## src/rtl/memory_stage.sv

```systemverilog
// Pipeline M stage: word loads/stores over a req/ack bus, M/W register,
// misalignment and bus-timeout error reporting.
module memory_stage #(
  parameter int WIDTH    = 32,
  parameter int REG_ADDR = 5,
  parameter int TIMEOUT  = 255
) (
  input  logic                clk,
  input  logic                reset,
  input  logic                validM,
  input  logic [WIDTH-1:0]    ALUResultM,
  input  logic [WIDTH-1:0]    writeDataM,
  input  logic [WIDTH-1:0]    pcM,
  input  logic [REG_ADDR-1:0] writeRegM,
  input  logic                regWriteM,
  input  logic                memWriteM,
  input  logic                mem2regM,
  output logic                stallM,
  output logic                dreq,
  output logic                dwe,
  output logic [WIDTH-1:0]    daddr,
  output logic [WIDTH-1:0]    dwdata,
  input  logic                dack,
  input  logic [WIDTH-1:0]    drdata,
  output logic [WIDTH-1:0]    resultW,
  output logic [WIDTH-1:0]    pcW,
  output logic [REG_ADDR-1:0] writeRegW,
  output logic                regWriteW,
  output logic                validW,
  output logic                errW
);

  localparam logic [0:0] S_IDLE = 1'b0;
  localparam logic [0:0] S_BUS  = 1'b1;
  localparam logic [15:0] CNT_LAST = 16'(TIMEOUT - 1);

  logic [0:0]          state_q, state_d;
  logic [15:0]         cnt_q, cnt_d;
  logic                dreq_q, dreq_d;
  logic                dwe_q, dwe_d;
  logic [WIDTH-1:0]    daddr_q, daddr_d;
  logic [WIDTH-1:0]    dwdata_q, dwdata_d;
  // Copy of the memory op's writeback info, held while the bus is busy
  logic [WIDTH-1:0]    lpc_q, lpc_d;
  logic [REG_ADDR-1:0] lwreg_q, lwreg_d;
  logic                lrw_q, lrw_d;
  logic                lload_q, lload_d;
  // M/W pipeline register
  logic [WIDTH-1:0]    result_w_q, result_w_d;
  logic [WIDTH-1:0]    pc_w_q, pc_w_d;
  logic [REG_ADDR-1:0] wreg_w_q, wreg_w_d;
  logic                rw_w_q, rw_w_d;
  logic                valid_w_q, valid_w_d;
  logic                err_w_q, err_w_d;
  logic                stall;

  logic mem_op, misaligned;
  assign mem_op     = validM & (memWriteM | mem2regM);
  assign misaligned = ALUResultM[1:0] != 2'b00;

  // Next-state, bus and W-slot decode; W defaults to a bubble every cycle
  always_comb begin
    state_d    = state_q;
    cnt_d      = cnt_q;
    dreq_d     = dreq_q;
    dwe_d      = dwe_q;
    daddr_d    = daddr_q;
    dwdata_d   = dwdata_q;
    lpc_d      = lpc_q;
    lwreg_d    = lwreg_q;
    lrw_d      = lrw_q;
    lload_d    = lload_q;
    result_w_d = '0;
    pc_w_d     = pc_w_q;
    wreg_w_d   = wreg_w_q;
    rw_w_d     = 1'b0;
    valid_w_d  = 1'b0;
    err_w_d    = 1'b0;
    stall      = 1'b0;
    case (state_q)
      S_IDLE: begin
        if (validM && !mem_op) begin
          result_w_d = ALUResultM;
          pc_w_d     = pcM;
          wreg_w_d   = writeRegM;
          rw_w_d     = regWriteM;
          valid_w_d  = 1'b1;
        end else if (mem_op && misaligned) begin
          pc_w_d    = pcM;
          wreg_w_d  = writeRegM;
          valid_w_d = 1'b1;
          err_w_d   = 1'b1;
        end else if (mem_op) begin
          stall    = 1'b1;
          dreq_d   = 1'b1;
          dwe_d    = memWriteM;
          daddr_d  = ALUResultM;
          dwdata_d = writeDataM;
          lpc_d    = pcM;
          lwreg_d  = writeRegM;
          lrw_d    = regWriteM;
          lload_d  = mem2regM;
          cnt_d    = '0;
          state_d  = S_BUS;
        end
      end
      default: begin
        // dack takes priority over the timeout on the same cycle
        if (dack) begin
          dreq_d     = 1'b0;
          state_d    = S_IDLE;
          result_w_d = lload_q ? drdata : '0;
          pc_w_d     = lpc_q;
          wreg_w_d   = lwreg_q;
          rw_w_d     = lrw_q & lload_q;
          valid_w_d  = 1'b1;
        end else if (cnt_q == CNT_LAST) begin
          dreq_d    = 1'b0;
          state_d   = S_IDLE;
          pc_w_d    = lpc_q;
          wreg_w_d  = lwreg_q;
          valid_w_d = 1'b1;
          err_w_d   = 1'b1;
        end else begin
          stall = 1'b1;
          cnt_d = cnt_q + 16'd1;
        end
      end
    endcase
  end

  // State registers with synchronous reset
  always_ff @(posedge clk) begin
    if (reset) begin
      state_q    <= S_IDLE;
      cnt_q      <= '0;
      dreq_q     <= 1'b0;
      dwe_q      <= 1'b0;
      daddr_q    <= '0;
      dwdata_q   <= '0;
      lpc_q      <= '0;
      lwreg_q    <= '0;
      lrw_q      <= 1'b0;
      lload_q    <= 1'b0;
      result_w_q <= '0;
      pc_w_q     <= '0;
      wreg_w_q   <= '0;
      rw_w_q     <= 1'b0;
      valid_w_q  <= 1'b0;
      err_w_q    <= 1'b0;
    end else begin
      state_q    <= state_d;
      cnt_q      <= cnt_d;
      dreq_q     <= dreq_d;
      dwe_q      <= dwe_d;
      daddr_q    <= daddr_d;
      dwdata_q   <= dwdata_d;
      lpc_q      <= lpc_d;
      lwreg_q    <= lwreg_d;
      lrw_q      <= lrw_d;
      lload_q    <= lload_d;
      result_w_q <= result_w_d;
      pc_w_q     <= pc_w_d;
      wreg_w_q   <= wreg_w_d;
      rw_w_q     <= rw_w_d;
      valid_w_q  <= valid_w_d;
      err_w_q    <= err_w_d;
    end
  end

  assign stallM    = stall;
  assign dreq      = dreq_q;
  assign dwe       = dwe_q;
  assign daddr     = daddr_q;
  assign dwdata    = dwdata_q;
  assign resultW   = result_w_q;
  assign pcW       = pc_w_q;
  assign writeRegW = wreg_w_q;
  assign regWriteW = rw_w_q;
  assign validW    = valid_w_q;
  assign errW      = err_w_q;

endmodule

```

## config.mk

```make
export PLATFORM = ihp-sg13g2
export DESIGN_NAME = memory_stage
export DESIGN_NICKNAME = d
export VERILOG_FILES = /design/src/rtl/memory_stage.sv
export SDC_FILE = /design/constraint.sdc
export NUM_CORES = 1
export LEC_CHECK = 0
export ABC_AREA = 1
export BUFFER_PORTS_ARGS = -buffer_cell sg13g2_buf_2
export CAP_MARGIN = 30
export CORE_MARGIN = 25
export CORE_UTILIZATION = 55
export CTS_CLUSTER_SIZE = 4
export DETAILED_ROUTE_END_ITERATION = 12
export GPL_TIMING_DRIVEN = 0
export PLACE_DENSITY_LB_ADDON = 0.05
export SLEW_MARGIN = 10
export SYNTH_ARGS = -nofsm -noshare
export SYNTH_HDL_FRONTEND = slang
export SYNTH_SLANG_ARGS = --single-unit
```

## constraint.sdc

```tcl
create_clock -name clk -period 2.1 [get_ports clk]
set_clock_uncertainty 0.15 [all_clocks]
set_input_delay 0.42 -clock clk [delete_from_list [all_inputs] [get_ports clk]]
set_output_delay 0.42 -clock clk [all_outputs]
set_load 0.02 [all_outputs]
```

-- Word-level counts from Yosys, hierarchy flattened
Index checks and enable logic that the tools add are counted.
- input port bits: 140
- word-level logic and storage cells: 82
- flip-flop bits (word level): 194
- add/subtract/negate cells: 1
- reductions and logical operators: 10
- eq/ne operators: 6
- mux-type cells: 43
- bitwise logic cells: 6
- operators with widths (operator ; count):
    32-bit 2-to-1 mux ; 9
    16-bit 2-to-1 mux ; 6
    5-bit 2-to-1 mux ; 5
    1-bit 2-to-1 mux ; 23
    16-bit by 1-bit adder with 16-bit output (second input constant) ; 1
    16-bit by 8-bit == test with 1-bit output (second input constant) ; 1
    2-bit inequality test (second input constant) ; 4
    4-bit AND reduction ; 2
    5-bit AND reduction ; 1
    2-bit nonzero test ; 2
    3-bit by 2-bit inequality test with 1-bit output (second input constant) ; 1
    1-bit NOT ; 3
    3-bit nonzero test ; 1
    1-bit AND ; 2
    1-bit logical AND ; 2
    2-bit AND reduction ; 1
    1-bit zero test ; 1
    1-bit OR ; 1

-- Longest topological paths before layout
Gate-level depths: netlist of the first run.
- depth in word-level cells: 6
- gate-level depth with buffers: 12
- depth with buffers taken out: 12

-- Worst setup path before layout of the first run
OpenSTA, ideal clock, no wires.
- path kind: input to output
- start point: input validM
- end point: output stallM
- arrival time: 0.871 ns
- slack: 0.659 ns
- buffers on the path: 2
- stages on the path: 6
- data required time: 1.530 ns
- cell sequence: inv_1 -> nor3_2 -> nand2_2 -> buf_4 -> nand2_2 -> buf_8
- cells in the longest elaborated chain, start to end: 5
- elaborated cells between the ends (all ways): 8
- those cells by class: mux: 4; bitwise: 1; reduce/logical: 3
- ends and longest elaborated chain (element ; RTL line ; RTL):
    start, declared ; 10 ; input logic validM,
    1-bit AND ; 58 ; assign mem_op = validM & (memWriteM | mem2regM);
    1-bit 2-to-1 mux, or another cell as far along ; 93 ; end else if (mem_op) begin
    1-bit 2-to-1 mux or 1-bit logical AND (tied branches) ; 88, 82 ;
    1-bit 2-to-1 mux (*) ; 82 ; if (validM && !mem_op) begin
    1-bit 2-to-1 mux (*) ; 80 ; case (state_q)
    end, declared ; 18 ; output logic stallM,
Every way passes the cells marked *; elsewhere a longest branch is shown, timed or not.

-- Worst setup path after layout of the first run
- start point: register state_q
- end point: output stallM
- cells in the longest elaborated chain, start to end: 1
- ends and longest elaborated chain (element ; RTL line ; RTL):
    start, declared ; 37 ; logic [0:0] state_q, state_d;
    start signal, assigned ; 152 ; state_q <= state_d;
    1-bit 2-to-1 mux ; 80 ;
Every way passes these cells.

==> flow_metrics.py, run 1 <==
metrics = {
    "timing": {
        "whs_ps": 79.32,
        "setup_ws_ps": 129.5,
        "slew_violations": 0,
        "max_freq_ghz": 0.5075,
        "fanout_violations": 1,
        "fin_crit_sh_pct": 93.83,
        "fin_crit_ps": 1970,
        "slew_headroom_pct": 86.76,
        "rsz0062_at_grt": "no",
        "tightestPinTransition_ps": 331.9,
        "hold_viol_final": 0,
        "setup_viol": 0,
    },
    "placement": {
        "place_inst": 1437,
        "gp_congestion": 0.6211,
        "io_buffers": 278,
        "dp_hpwl_mm": 32.92,
        "dpl-instance-area_um2": 19900,
        "dp_slack_ps": -90.69,
    },
    "synth": {
        "synth_flop_cell": "dfrbpq_1",
        "synth_top_area_share_pct": 61.34,
        "syn_area_um2": 15490,
        "syn_inst": 900,
        "synth_top_cell_by_area": "dfrbpq_1",
        "synth_warnings": 1,
        "synth.distinct_cells": 26,
        "synth_compound_area_share_pct": 21.55,
        "synthTopCellsByCount": "dfrbpq_1, a21oi_1, o21ai_1",
        "synth-seq-area-share_pct": 61.34,
        "synth.avg_cell_area_um2": 17.22,
        "synth_mux_area_share_pct": 0,
        "synthSimpleGateAreaFrac_pct": 8.420,
        "yosysMostFrequentCell": "dfrbpq_1",
        "synth_xor_area_share_pct": 0,
        "synth_comb_area_leader": "compound AO/OA/AOI/OAI gates",
        "ys_ff_latch": 194,
        "synthTopCellsByArea": "dfrbpq_1, a21oi_1, o21ai_1, inv_1, nor2_1",
    },
    "global_routing": {
        "track_usage_pct": 11.11,
        "gr-total-overflow": 0,
        "grt_pass1_vias": 8175,
        "antenna_found_initial": 0,
        "grt_pass1_wl_mm": 59.51,
        "grt_max_degree": 17,
    },
    "pwr": {
        "irDropWorstVdd_v": 0.008498,
        "total_leakage_power_uw": 0.5437,
        "finalPower_uw": 9303,
        "powerDensity_nw_per_um2": 434.1,
    },
    "die": {
        "dieArea_um2": 47460,
        "core_um2": 27780,
        "pin_count": 279,
        "die_w_um": 217.8,
        "tapCellCount": 0,
        "initial_core_util_pct": 55.77,
        "fp-row-count": 44,
        "fp.dieH_um": 217.8,
    },
    "layout": {
        "fin_nets": 1628,
        "seq_area_um2": 9504,
        "final_area_um2": 21430,
        "multi_input_area_um2": 4645,
        "layout-drive-gt1-share_pct": 26.01,
        "fin_cells": 1488,
        "num_antenna_cells": 0,
        "area_growth_pct": 38.31,
        "fillerInstances": 1221,
    },
    "critical_path": {
        "crit_required_ps": 1530,
        "path_class": "reg2out",
        "cp.arrival_ps": 1400,
        "crit_path_frequent_cell": "buf_4",
        "end_kind": "output pin",
        "crit_family": "buffers and inverters",
        "r2r_slack_ps": 230,
        "crit_path_start_kind": "register",
        "cp_max_fo": 8,
        "slowest_delay_ps": 180,
        "critPathSlowestCell": "dfrbpq_1",
        "crit_buf_inv": 6,
        "path_cells": "buf_8 -> nor3_2 -> nand2_2 -> buf_4 -> buf_4 -> nand2_2 -> buf_8 -> buf_4 -> buf_4",
    },
    "drt": {
        "totalWireLength_mm": 40.33,
        "ant_nets": 0,
        "drc": 0,
        "via_per_inst": 5.292,
        "first_iter_violations": 376,
        "num_vias": 7875,
        "dr_wl_metal3_mm": 18.30,
        "wl_per_cell_um": 27.10,
        "wl_metal2_mm": 20.65,
        "drtPass1Iterations": 5,
        "wl_metal4_mm": 1.366,
    },
    "clock_network": {
        "hold_buffers": 0,
        "cts_resized": 2,
        "htreeDepth": 5,
        "cts_tree": "done",
        "insertion_delay_ps": 370,
        "tritoncts.num_buffers": 49,
        "numClockSinks": 194,
        "root_buffer": "buf_8",
        "cts_buffer_depth": 3,
        "clk_pin_slew_ps": 30,
        "post-cts-setup-buffer-count": 0,
    },
    "flow_run": {
        "maxCapViolCount": 0,
    },
    "outcome": {
        "violations": "fanout limit",
        "status": "finished with violations",
    },
    "hold_path": {
        "hp-class": "in2reg",
    },
}
==> area by class of cell <==
type | instances | share of cell area (%)
sequential | 194 | 44.34
tie | 194 | 6.570
buffer | 68 | 3.115
inverter | 123 | 3.132
clock buffer | 49 | 7.018
timing repair buffer | 344 | 14.10
clock inverter | 2 | 0.05080
multi-input combinational | 514 | 21.67
==> cell usage in the layout, fill, tap and decap left out, types with 9 or more instances in the layout <==
master	n
buf_8	39
buf_16	16
inv_1	124
o21ai_1	141
tiehi	194
a21oi_1	186
buf_2	295
nand2_2	9
buf_4	9
nor2_1	90
buf_1	102
nand2_1	15
dfrbpq_1	194
a22oi_1	33
==> kinds of logic after synthesis <==
group                  after synthesis
AO/OA/AOI/OAI                      361
flip-flops                         194
buffers and inverters              191
AND/OR/NAND/NOR                    153
other                                1
==> power breakdown <==
group          total [uW]  switching (uW)  internal, uW
clock                3380            1120          2260
combinational         668             415           252
sequential           5260            50.2          5210
total                9300            1580          7720
==> stage by stage <==
stage,util (%),setup TNS (ps)
2_1_floorplan,-,0
3_3_place_gp,69.89,0
3_5_place_dp,71.62,-2101
4_1_cts,77.08,0
5_1_grt,77.14,0
6_report,77.14,0
==> tightest hold or removal path, cell delays in order <==
cell and delay, ps:
buf_2 60, inv_1 40, a21oi_1 50
==> worst paths after layout <==
check	startpoint	endpoint	cells past startpoint
setup / recovery	state_q	stallM	9
setup reg to reg	cnt_q[9]	pcW[12]	13
hold / removal	pcM[11]	lpc_q[11]	3
hold reg to reg	daddr[1]	daddr[1]	1
==> sequential cells by signal, indices dropped and copies added, names as in the netlist, 5 cells and up <==
signal / flops
resultW: 32
daddr: 32
pcW: 32
cnt_q: 16
lwreg_q: 5
lpc_q: 32
writeRegW: 5
dwdata: 32
==> routing by layer <==
layer / vias to the layer above / track usage [%] / part of all wire, %
Metal1: 4138 / - / -
Metal2: 3531 / 27.50 / 51
Metal3: 204 / 17.93 / 45
Metal4: 2 / 0.03688 / 3.4
Metal5: - / 0 / 0.042
No activity file was read; power rests on OpenSTA's default activity.
==> run 2, diff against run 1 <==
Settings changed: BUFFER_PORTS_ARGS -buffer_cell sg13g2_buf_2 to not set, DONT_BUFFER_PORTS set to 1.
==> run 2 against run 1 <==
  * The run still ends with fanout limit unresolved
  * Core utilization shrank 8.0 points
  * Register-to-register slack lost 40 ps
  * Routed wire length shrank 6.0%
  * Setup slack gained 65 ps
  * Clock-buffer cell count is the same
  * Clock power is essentially flat
  * Sequential cell count is the same
  * Maximum frequency grew 3.4%
  * Hold slack lost 64 ps
  * Critical path depth grew 4
  * Combinational power shrank 40%
  * Critical endpoint is now pcW[20]
  * Largest cell class unchanged
  * Highest routed layer unchanged
==> flow_metrics.py, run 2 (synthesis results as in run 1) <==
metrics = {
    "outcome": {
        "status": "finished with violations",
        "violations": "fanout limit",
    },
    "placement": {
        "gp_congestion": 0.6344,
        "io_buffers": 0,
        "dp_slack_ps": 62.19,
        "dp_hpwl_mm": 30.95,
        "dpl-instance-area_um2": 17370,
    },
    "critical_path": {
        "crit_path_start_kind": "register",
        "crit_path_start": "cnt_q[9]",
        "cp_max_fo": 8,
        "cp.arrival_ps": 2000,
        "rr_startpoint": "cnt_q[9]",
        "crit_required_ps": 2190,
        "path_class": "reg2reg",
        "end_kind": "register",
    },
    "hold_path": {
        "hp-class": "in2reg",
        "min_from": "pcM[10]",
    },
    "flow_run": {
        "maxCapViolCount": 0,
    },
    "timing": {
        "fin_crit_sh_pct": 90.72,
        "slew_headroom_pct": 86.72,
        "tightestPinTransition_ps": 333.0,
        "fanout_violations": 1,
        "max_freq_ghz": 0.5249,
        "fin_crit_ps": 1905,
        "whs_ps": 15.70,
        "hold_viol_final": 0,
        "slew_violations": 0,
        "rsz0062_at_grt": "no",
        "setup_viol": 0,
        "setup_ws_ps": 194.8,
        "tns_ps": 0,
    },
    "pwr": {
        "finalPower_uw": 9151,
        "clkPwrFrac_pct": 37.0,
        "total_leakage_power_uw": 0.6459,
        "seq_power_share_pct": 58.6,
        "p_comb_share_pct": 4.4,
        "irDropWorstVdd_v": 0.003794,
        "p_int_uw": 7613,
        "sw_frac_of_total_pct": 16.81,
        "powerDensity_nw_per_um2": 476.2,
        "p_sw_uw": 1538,
    },
    "layout": {
        "area_growth_pct": 24.02,
        "final_cell_mix": "dfrbpq_1, tiehi, a21oi_1",
        "fin_nets": 1370,
        "layout-drive-gt1-share_pct": 8.699,
        "final_area_um2": 19220,
        "num_antenna_cells": 0,
        "fillerInstances": 1327,
    },
    "clock_network": {
        "cts_tree": "done",
        "root_buffer": "buf_8",
        "htreeDepth": 5,
        "post-cts-setup-buffer-count": 0,
        "cts_buffer_depth": 3,
        "numClockSinks": 194,
        "clk_pin_slew_ps": 30,
        "insertion_delay_ps": 370,
        "tritoncts.num_buffers": 49,
        "cts_resized": 0,
    },
    "die": {
        "initial_core_util_pct": 55.77,
        "die_w_um": 217.8,
        "fp.dieH_um": 217.8,
        "fp-row-count": 44,
        "pin_count": 279,
        "core_um2": 27780,
        "tapCellCount": 0,
        "dieArea_um2": 47460,
    },
    "drt": {
        "ant_nets": 0,
        "drc": 0,
        "via_per_inst": 5.682,
        "totalWireLength_mm": 37.89,
        "drtPass1Iterations": 4,
        "wl_per_cell_um": 30.81,
        "first_iter_violations": 299,
        "num_vias": 6989,
    },
    "global_routing": {
        "track_usage_pct": 10.56,
        "antenna_found_initial": 0,
        "grt_pass1_vias": 7245,
        "grt_max_degree": 17,
        "grt_pass1_wl_mm": 55.63,
        "gr-total-overflow": 0,
    },
}
==> run 2: metal layers <==
layer	GRT usage [%]	wire length (um)	vias to the layer above
Metal5	0	16	-
Metal4	0.3688	832	4
Metal3	17.20	17490	144
Metal2	25.57	19550	3214
Metal1	-	-	3627
==> run 2: what timing repair did <==
| item | CTS | global route |
|---|---|---|
| setup endpoints to repair | 0 | 0 |
| hold buffers | 16 | 4 |
| endpoints found under the hold margin | 16 | 4 |
==> run 2: critical path, cell delays in order, from the launching register on <==
cell and delay, ps:
dfrbpq_1 220, nor2_1 90, nand2_1 90, nor2_2 100
nand2_1 70, nand2_2 90, nand2_2 70, inv_2 50
buf_8 80, buf_1 250, buf_8 150, buf_1 190
o21ai_1 90, a21oi_1 90
==> run 2: through the flow <==
stage	cells	util [%]
floorplan	1093	-
global placement	1093	60.82
detailed placement	1159	62.54
CTS	1226	68.93
global route	1230	69.17
finish	1230	69.17
==> run 2: path summary, 6_finish.rpt <==
kind | endpoint | slack (ps) | cells after the start
max reg2reg | pcW[20] | 190 | 13
min | lpc_q[10] | 20 | 2
max | pcW[20] | 190 | 13
min reg2reg | lload_q | 140 | 2
==> run 2: cell type report <==
class	count	area, um2	area share (%)
Sequential cell	194	9504	49.46
Tie cell	194	1408	7.327
Multi-Input combinational cell	514	4645	24.17
Clock buffer	49	1504	7.827
Inverter	123	671.3	3.494
Timing Repair Buffer	86	805.6	4.192
Buffer	68	667.7	3.475
Clock inverter	2	10.89	0.05665
==> run 2: power groups by stage <==
stage                     registers [uW]  clock network (uW)  logic (uW)
after floorplan                     5360                   0         265
after global placement              5410                   0         331
after detailed placement            5410                   0         367
after CTS                           5370                3410         389
after global routing                5380                3560         455
final                               5370                3390         401
==> run 3, diff against run 2 <==
Settings changed: ABC_AREA 1 to not set.
==> run 3 against run 2 <==
  * The run still ends with fanout limit unresolved
  * Sequential power hardly changed
  * Clock-buffer cell count stayed put
  * Core utilization is 7.4 points higher
  * Via count is 19% higher
  * Die area is 2.7% higher
  * Register-to-register slack hardly changed
  * Non-clock buffer count is 128 higher
  * Combinational power is 31% higher
  * Critical endpoint is now stallM
==> flow_metrics.py, run 3 <==
metrics = {
    "synth": {
        "ys_ff_latch": 194,
        "syn_area_um2": 16040,
        "yosysMostFrequentCell": "nand2_1",
        "synth-seq-area-share_pct": 59.26,
        "synth_top_cell_by_area": "dfrbpq_1",
        "syn_inst": 958,
        "synth.avg_cell_area_um2": 16.74,
        "synth_top_area_share_pct": 59.26,
        "synthTopCellsByArea": "dfrbpq_1, nand2_1, a21oi_1, o21ai_1, a221oi_1",
        "synth_flop_cell": "dfrbpq_1",
        "synth_warnings": 1,
        "synthTopCellsByCount": "nand2_1, dfrbpq_1, a21oi_1",
        "synth.distinct_cells": 31,
    },
    "clock_network": {
        "cts_tree": "done",
        "root_buffer": "buf_8",
        "clk_pin_slew_ps": 30,
        "insertion_delay_ps": 380,
        "numClockSinks": 194,
        "htreeDepth": 5,
        "tritoncts.num_buffers": 49,
        "cts_buffer_depth": 3,
    },
    "die": {
        "tapCellCount": 0,
        "pin_count": 279,
        "dieArea_um2": 48740,
        "core_um2": 28260,
        "die_w_um": 220.8,
        "fp-row-count": 44,
        "fp.dieH_um": 220.8,
        "initial_core_util_pct": 56.75,
    },
    "layout": {
        "final_cell_mix": "nand2_1, dfrbpq_1, tiehi",
        "layout_commonest_cell": "nand2_1",
        "num_antenna_cells": 0,
        "multi_input_area_um2": 5401,
        "area_growth_pct": 34.87,
        "layout-drive-gt1-share_pct": 5.907,
        "seq_area_um2": 9504,
        "fin_nets": 1545,
        "fillerInstances": 1151,
    },
    "critical_path": {
        "end_kind": "output pin",
        "crit_required_ps": 1530,
        "crit_path_start_kind": "register",
        "cp_max_fo": 8,
        "cp.arrival_ps": 1390,
        "rr_startpoint": "state_q",
        "r2r_slack_ps": 180,
        "path_class": "reg2out",
        "r2r_cells": 8,
        "r2r_end": "resultW[24]",
    },
    "timing": {
        "rsz0062_at_grt": "no",
        "fin_crit_sh_pct": 93.20,
        "max_freq_ghz": 0.5109,
        "whs_ps": 16.43,
        "slew_violations": 0,
        "hold_viol_final": 0,
        "tightestPinTransition_ps": 361.8,
        "setup_viol": 0,
        "fanout_violations": 1,
        "slew_headroom_pct": 85.57,
        "tns_ps": 0,
        "fin_crit_ps": 1957,
    },
    "global_routing": {
        "track_usage_pct": 11.32,
        "grt_pass1_wl_mm": 61.21,
        "grt_max_degree": 17,
        "antenna_found_initial": 0,
        "grt_pass1_vias": 7878,
        "gr-total-overflow": 0,
    },
    "outcome": {
        "violations": "fanout limit",
        "status": "finished with violations",
    },
    "drt": {
        "num_vias": 8289,
        "wl_metal2_mm": 23.16,
        "first_iter_violations": 660,
        "drtPass1Iterations": 5,
        "ant_nets": 0,
        "wl_metal4_mm": 2.479,
        "dr_wl_metal3_mm": 19.49,
        "drc": 0,
        "dr.max_layer_used": "Metal5",
        "wl_per_cell_um": 32.16,
        "via_per_inst": 5.900,
        "totalWireLength_mm": 45.18,
    },
    "placement": {
        "gp_congestion": 0.6009,
        "io_buffers": 0,
        "dp_hpwl_mm": 31.90,
    },
    "pwr": {
        "powerDensity_nw_per_um2": 428.0,
        "total_leakage_power_uw": 0.5740,
        "irDropWorstVdd_v": 0.008879,
    },
    "hold_path": {
        "hold_path_depth": 2,
        "hp-class": "in2reg",
        "min_to": "dwdata[27]",
        "min_from": "writeDataM[27]",
    },
    "flow_run": {
        "maxCapViolCount": 0,
    },
}
==> run 3: cell count changes in the layout (fill, tap and decap cells not counted), moves of 10 or more <==
cell           previous run  this run
xor2_1                    0        10
o21ai_1                 141        74
a221oi_1                  0        38
nand2_1                  15       251
dlygate4sd3_1            20       132
nor2_1                   90        52
buf_1                   104       124
a21oi_1                 186       108
inv_1                   124        78
==> run 3: cells by family after synthesis <==
| kind of cell | count (synthesis) | share of synthesized area (%) |
|---|---|---|
| compound gates | 255 | 16.13 |
| buf+inv | 155 | 7.049 |
| flops | 194 | 59.26 |
| simple gates | 338 | 16.16 |
| other cells | 1 | 0.04526 |
| xor+xnor | 15 | 1.358 |
==> run 3: layout make-up <==
class | instances | area share, %
Tie cell | 194 | 6.510
Timing Repair Buffer | 204 | 12.38
Buffer | 78 | 3.280
Clock inverter | 2 | 0.05033
Multi-Input combinational cell | 608 | 24.97
Inverter | 76 | 1.913
Sequential cell | 194 | 43.94
Clock buffer | 49 | 6.954
==> run 3: stage by stage <==
stage / worst slack (ps) / util, % / instance area, um2 / power, uW / instances
floorplan: 486.1 / - / 17440 / 5578 / 1151
detailed placement: 49.28 / 63.48 / 17940 / 5725 / 1220
global route: 8.033 / 76.53 / 21630 / 9504 / 1405
global placement: 253.7 / 61.70 / 17440 / 5690 / 1151
finish: 142.8 / 76.53 / 21630 / 9257 / 1405
CTS: 6.998 / 74.11 / 20940 / 9210 / 1362
==> run 3: worst max path at each step <==
stage,start,end,slack [ps],cells after the start
6_report,state_q,stallM,140,7
5_1_grt,state_q,stallM,8,7
4_1_cts,cnt_q[0],stallM,7,5
3_5_place_dp,reset,pcW[23],50,10
3_3_place_gp,mem2regM,stallM,250,6
2_1_floorplan,mem2regM,stallM,490,6
==> run 3: worst max-delay path, cell delays in order, from the launching register on <==
cell and delay [ps]:
dfrbpq_1 180, buf_8 80, nor2b_1 100, nand3_1 100, buf_2 150, buf_1 110, buf_1 170, nand2_2 120
==> run 3: power breakdown <==
part           internal [uW]  switching [uW]
Clock                   2260            1130
Combinational            238             286
Sequential              5190             149
==> run 3: routing by layer <==
metal | vias up | GRT usage (%)
Metal5 | - | 0
Metal4 | 10 | 0.6991
Metal3 | 351 | 17.93
Metal2 | 3879 | 27.77
Metal1 | 4049 | -
==> run 3: repair_timing <==
item / 4_1_cts / 5_1_grt
setup endpoints to repair: 1 / 1
gates resized for setup: 1 / 1
endpoints found under the hold margin: 91 / 37
setup buffers: 0 / 3
hold buffers: 91 / 41
pin swaps: 1 / 2
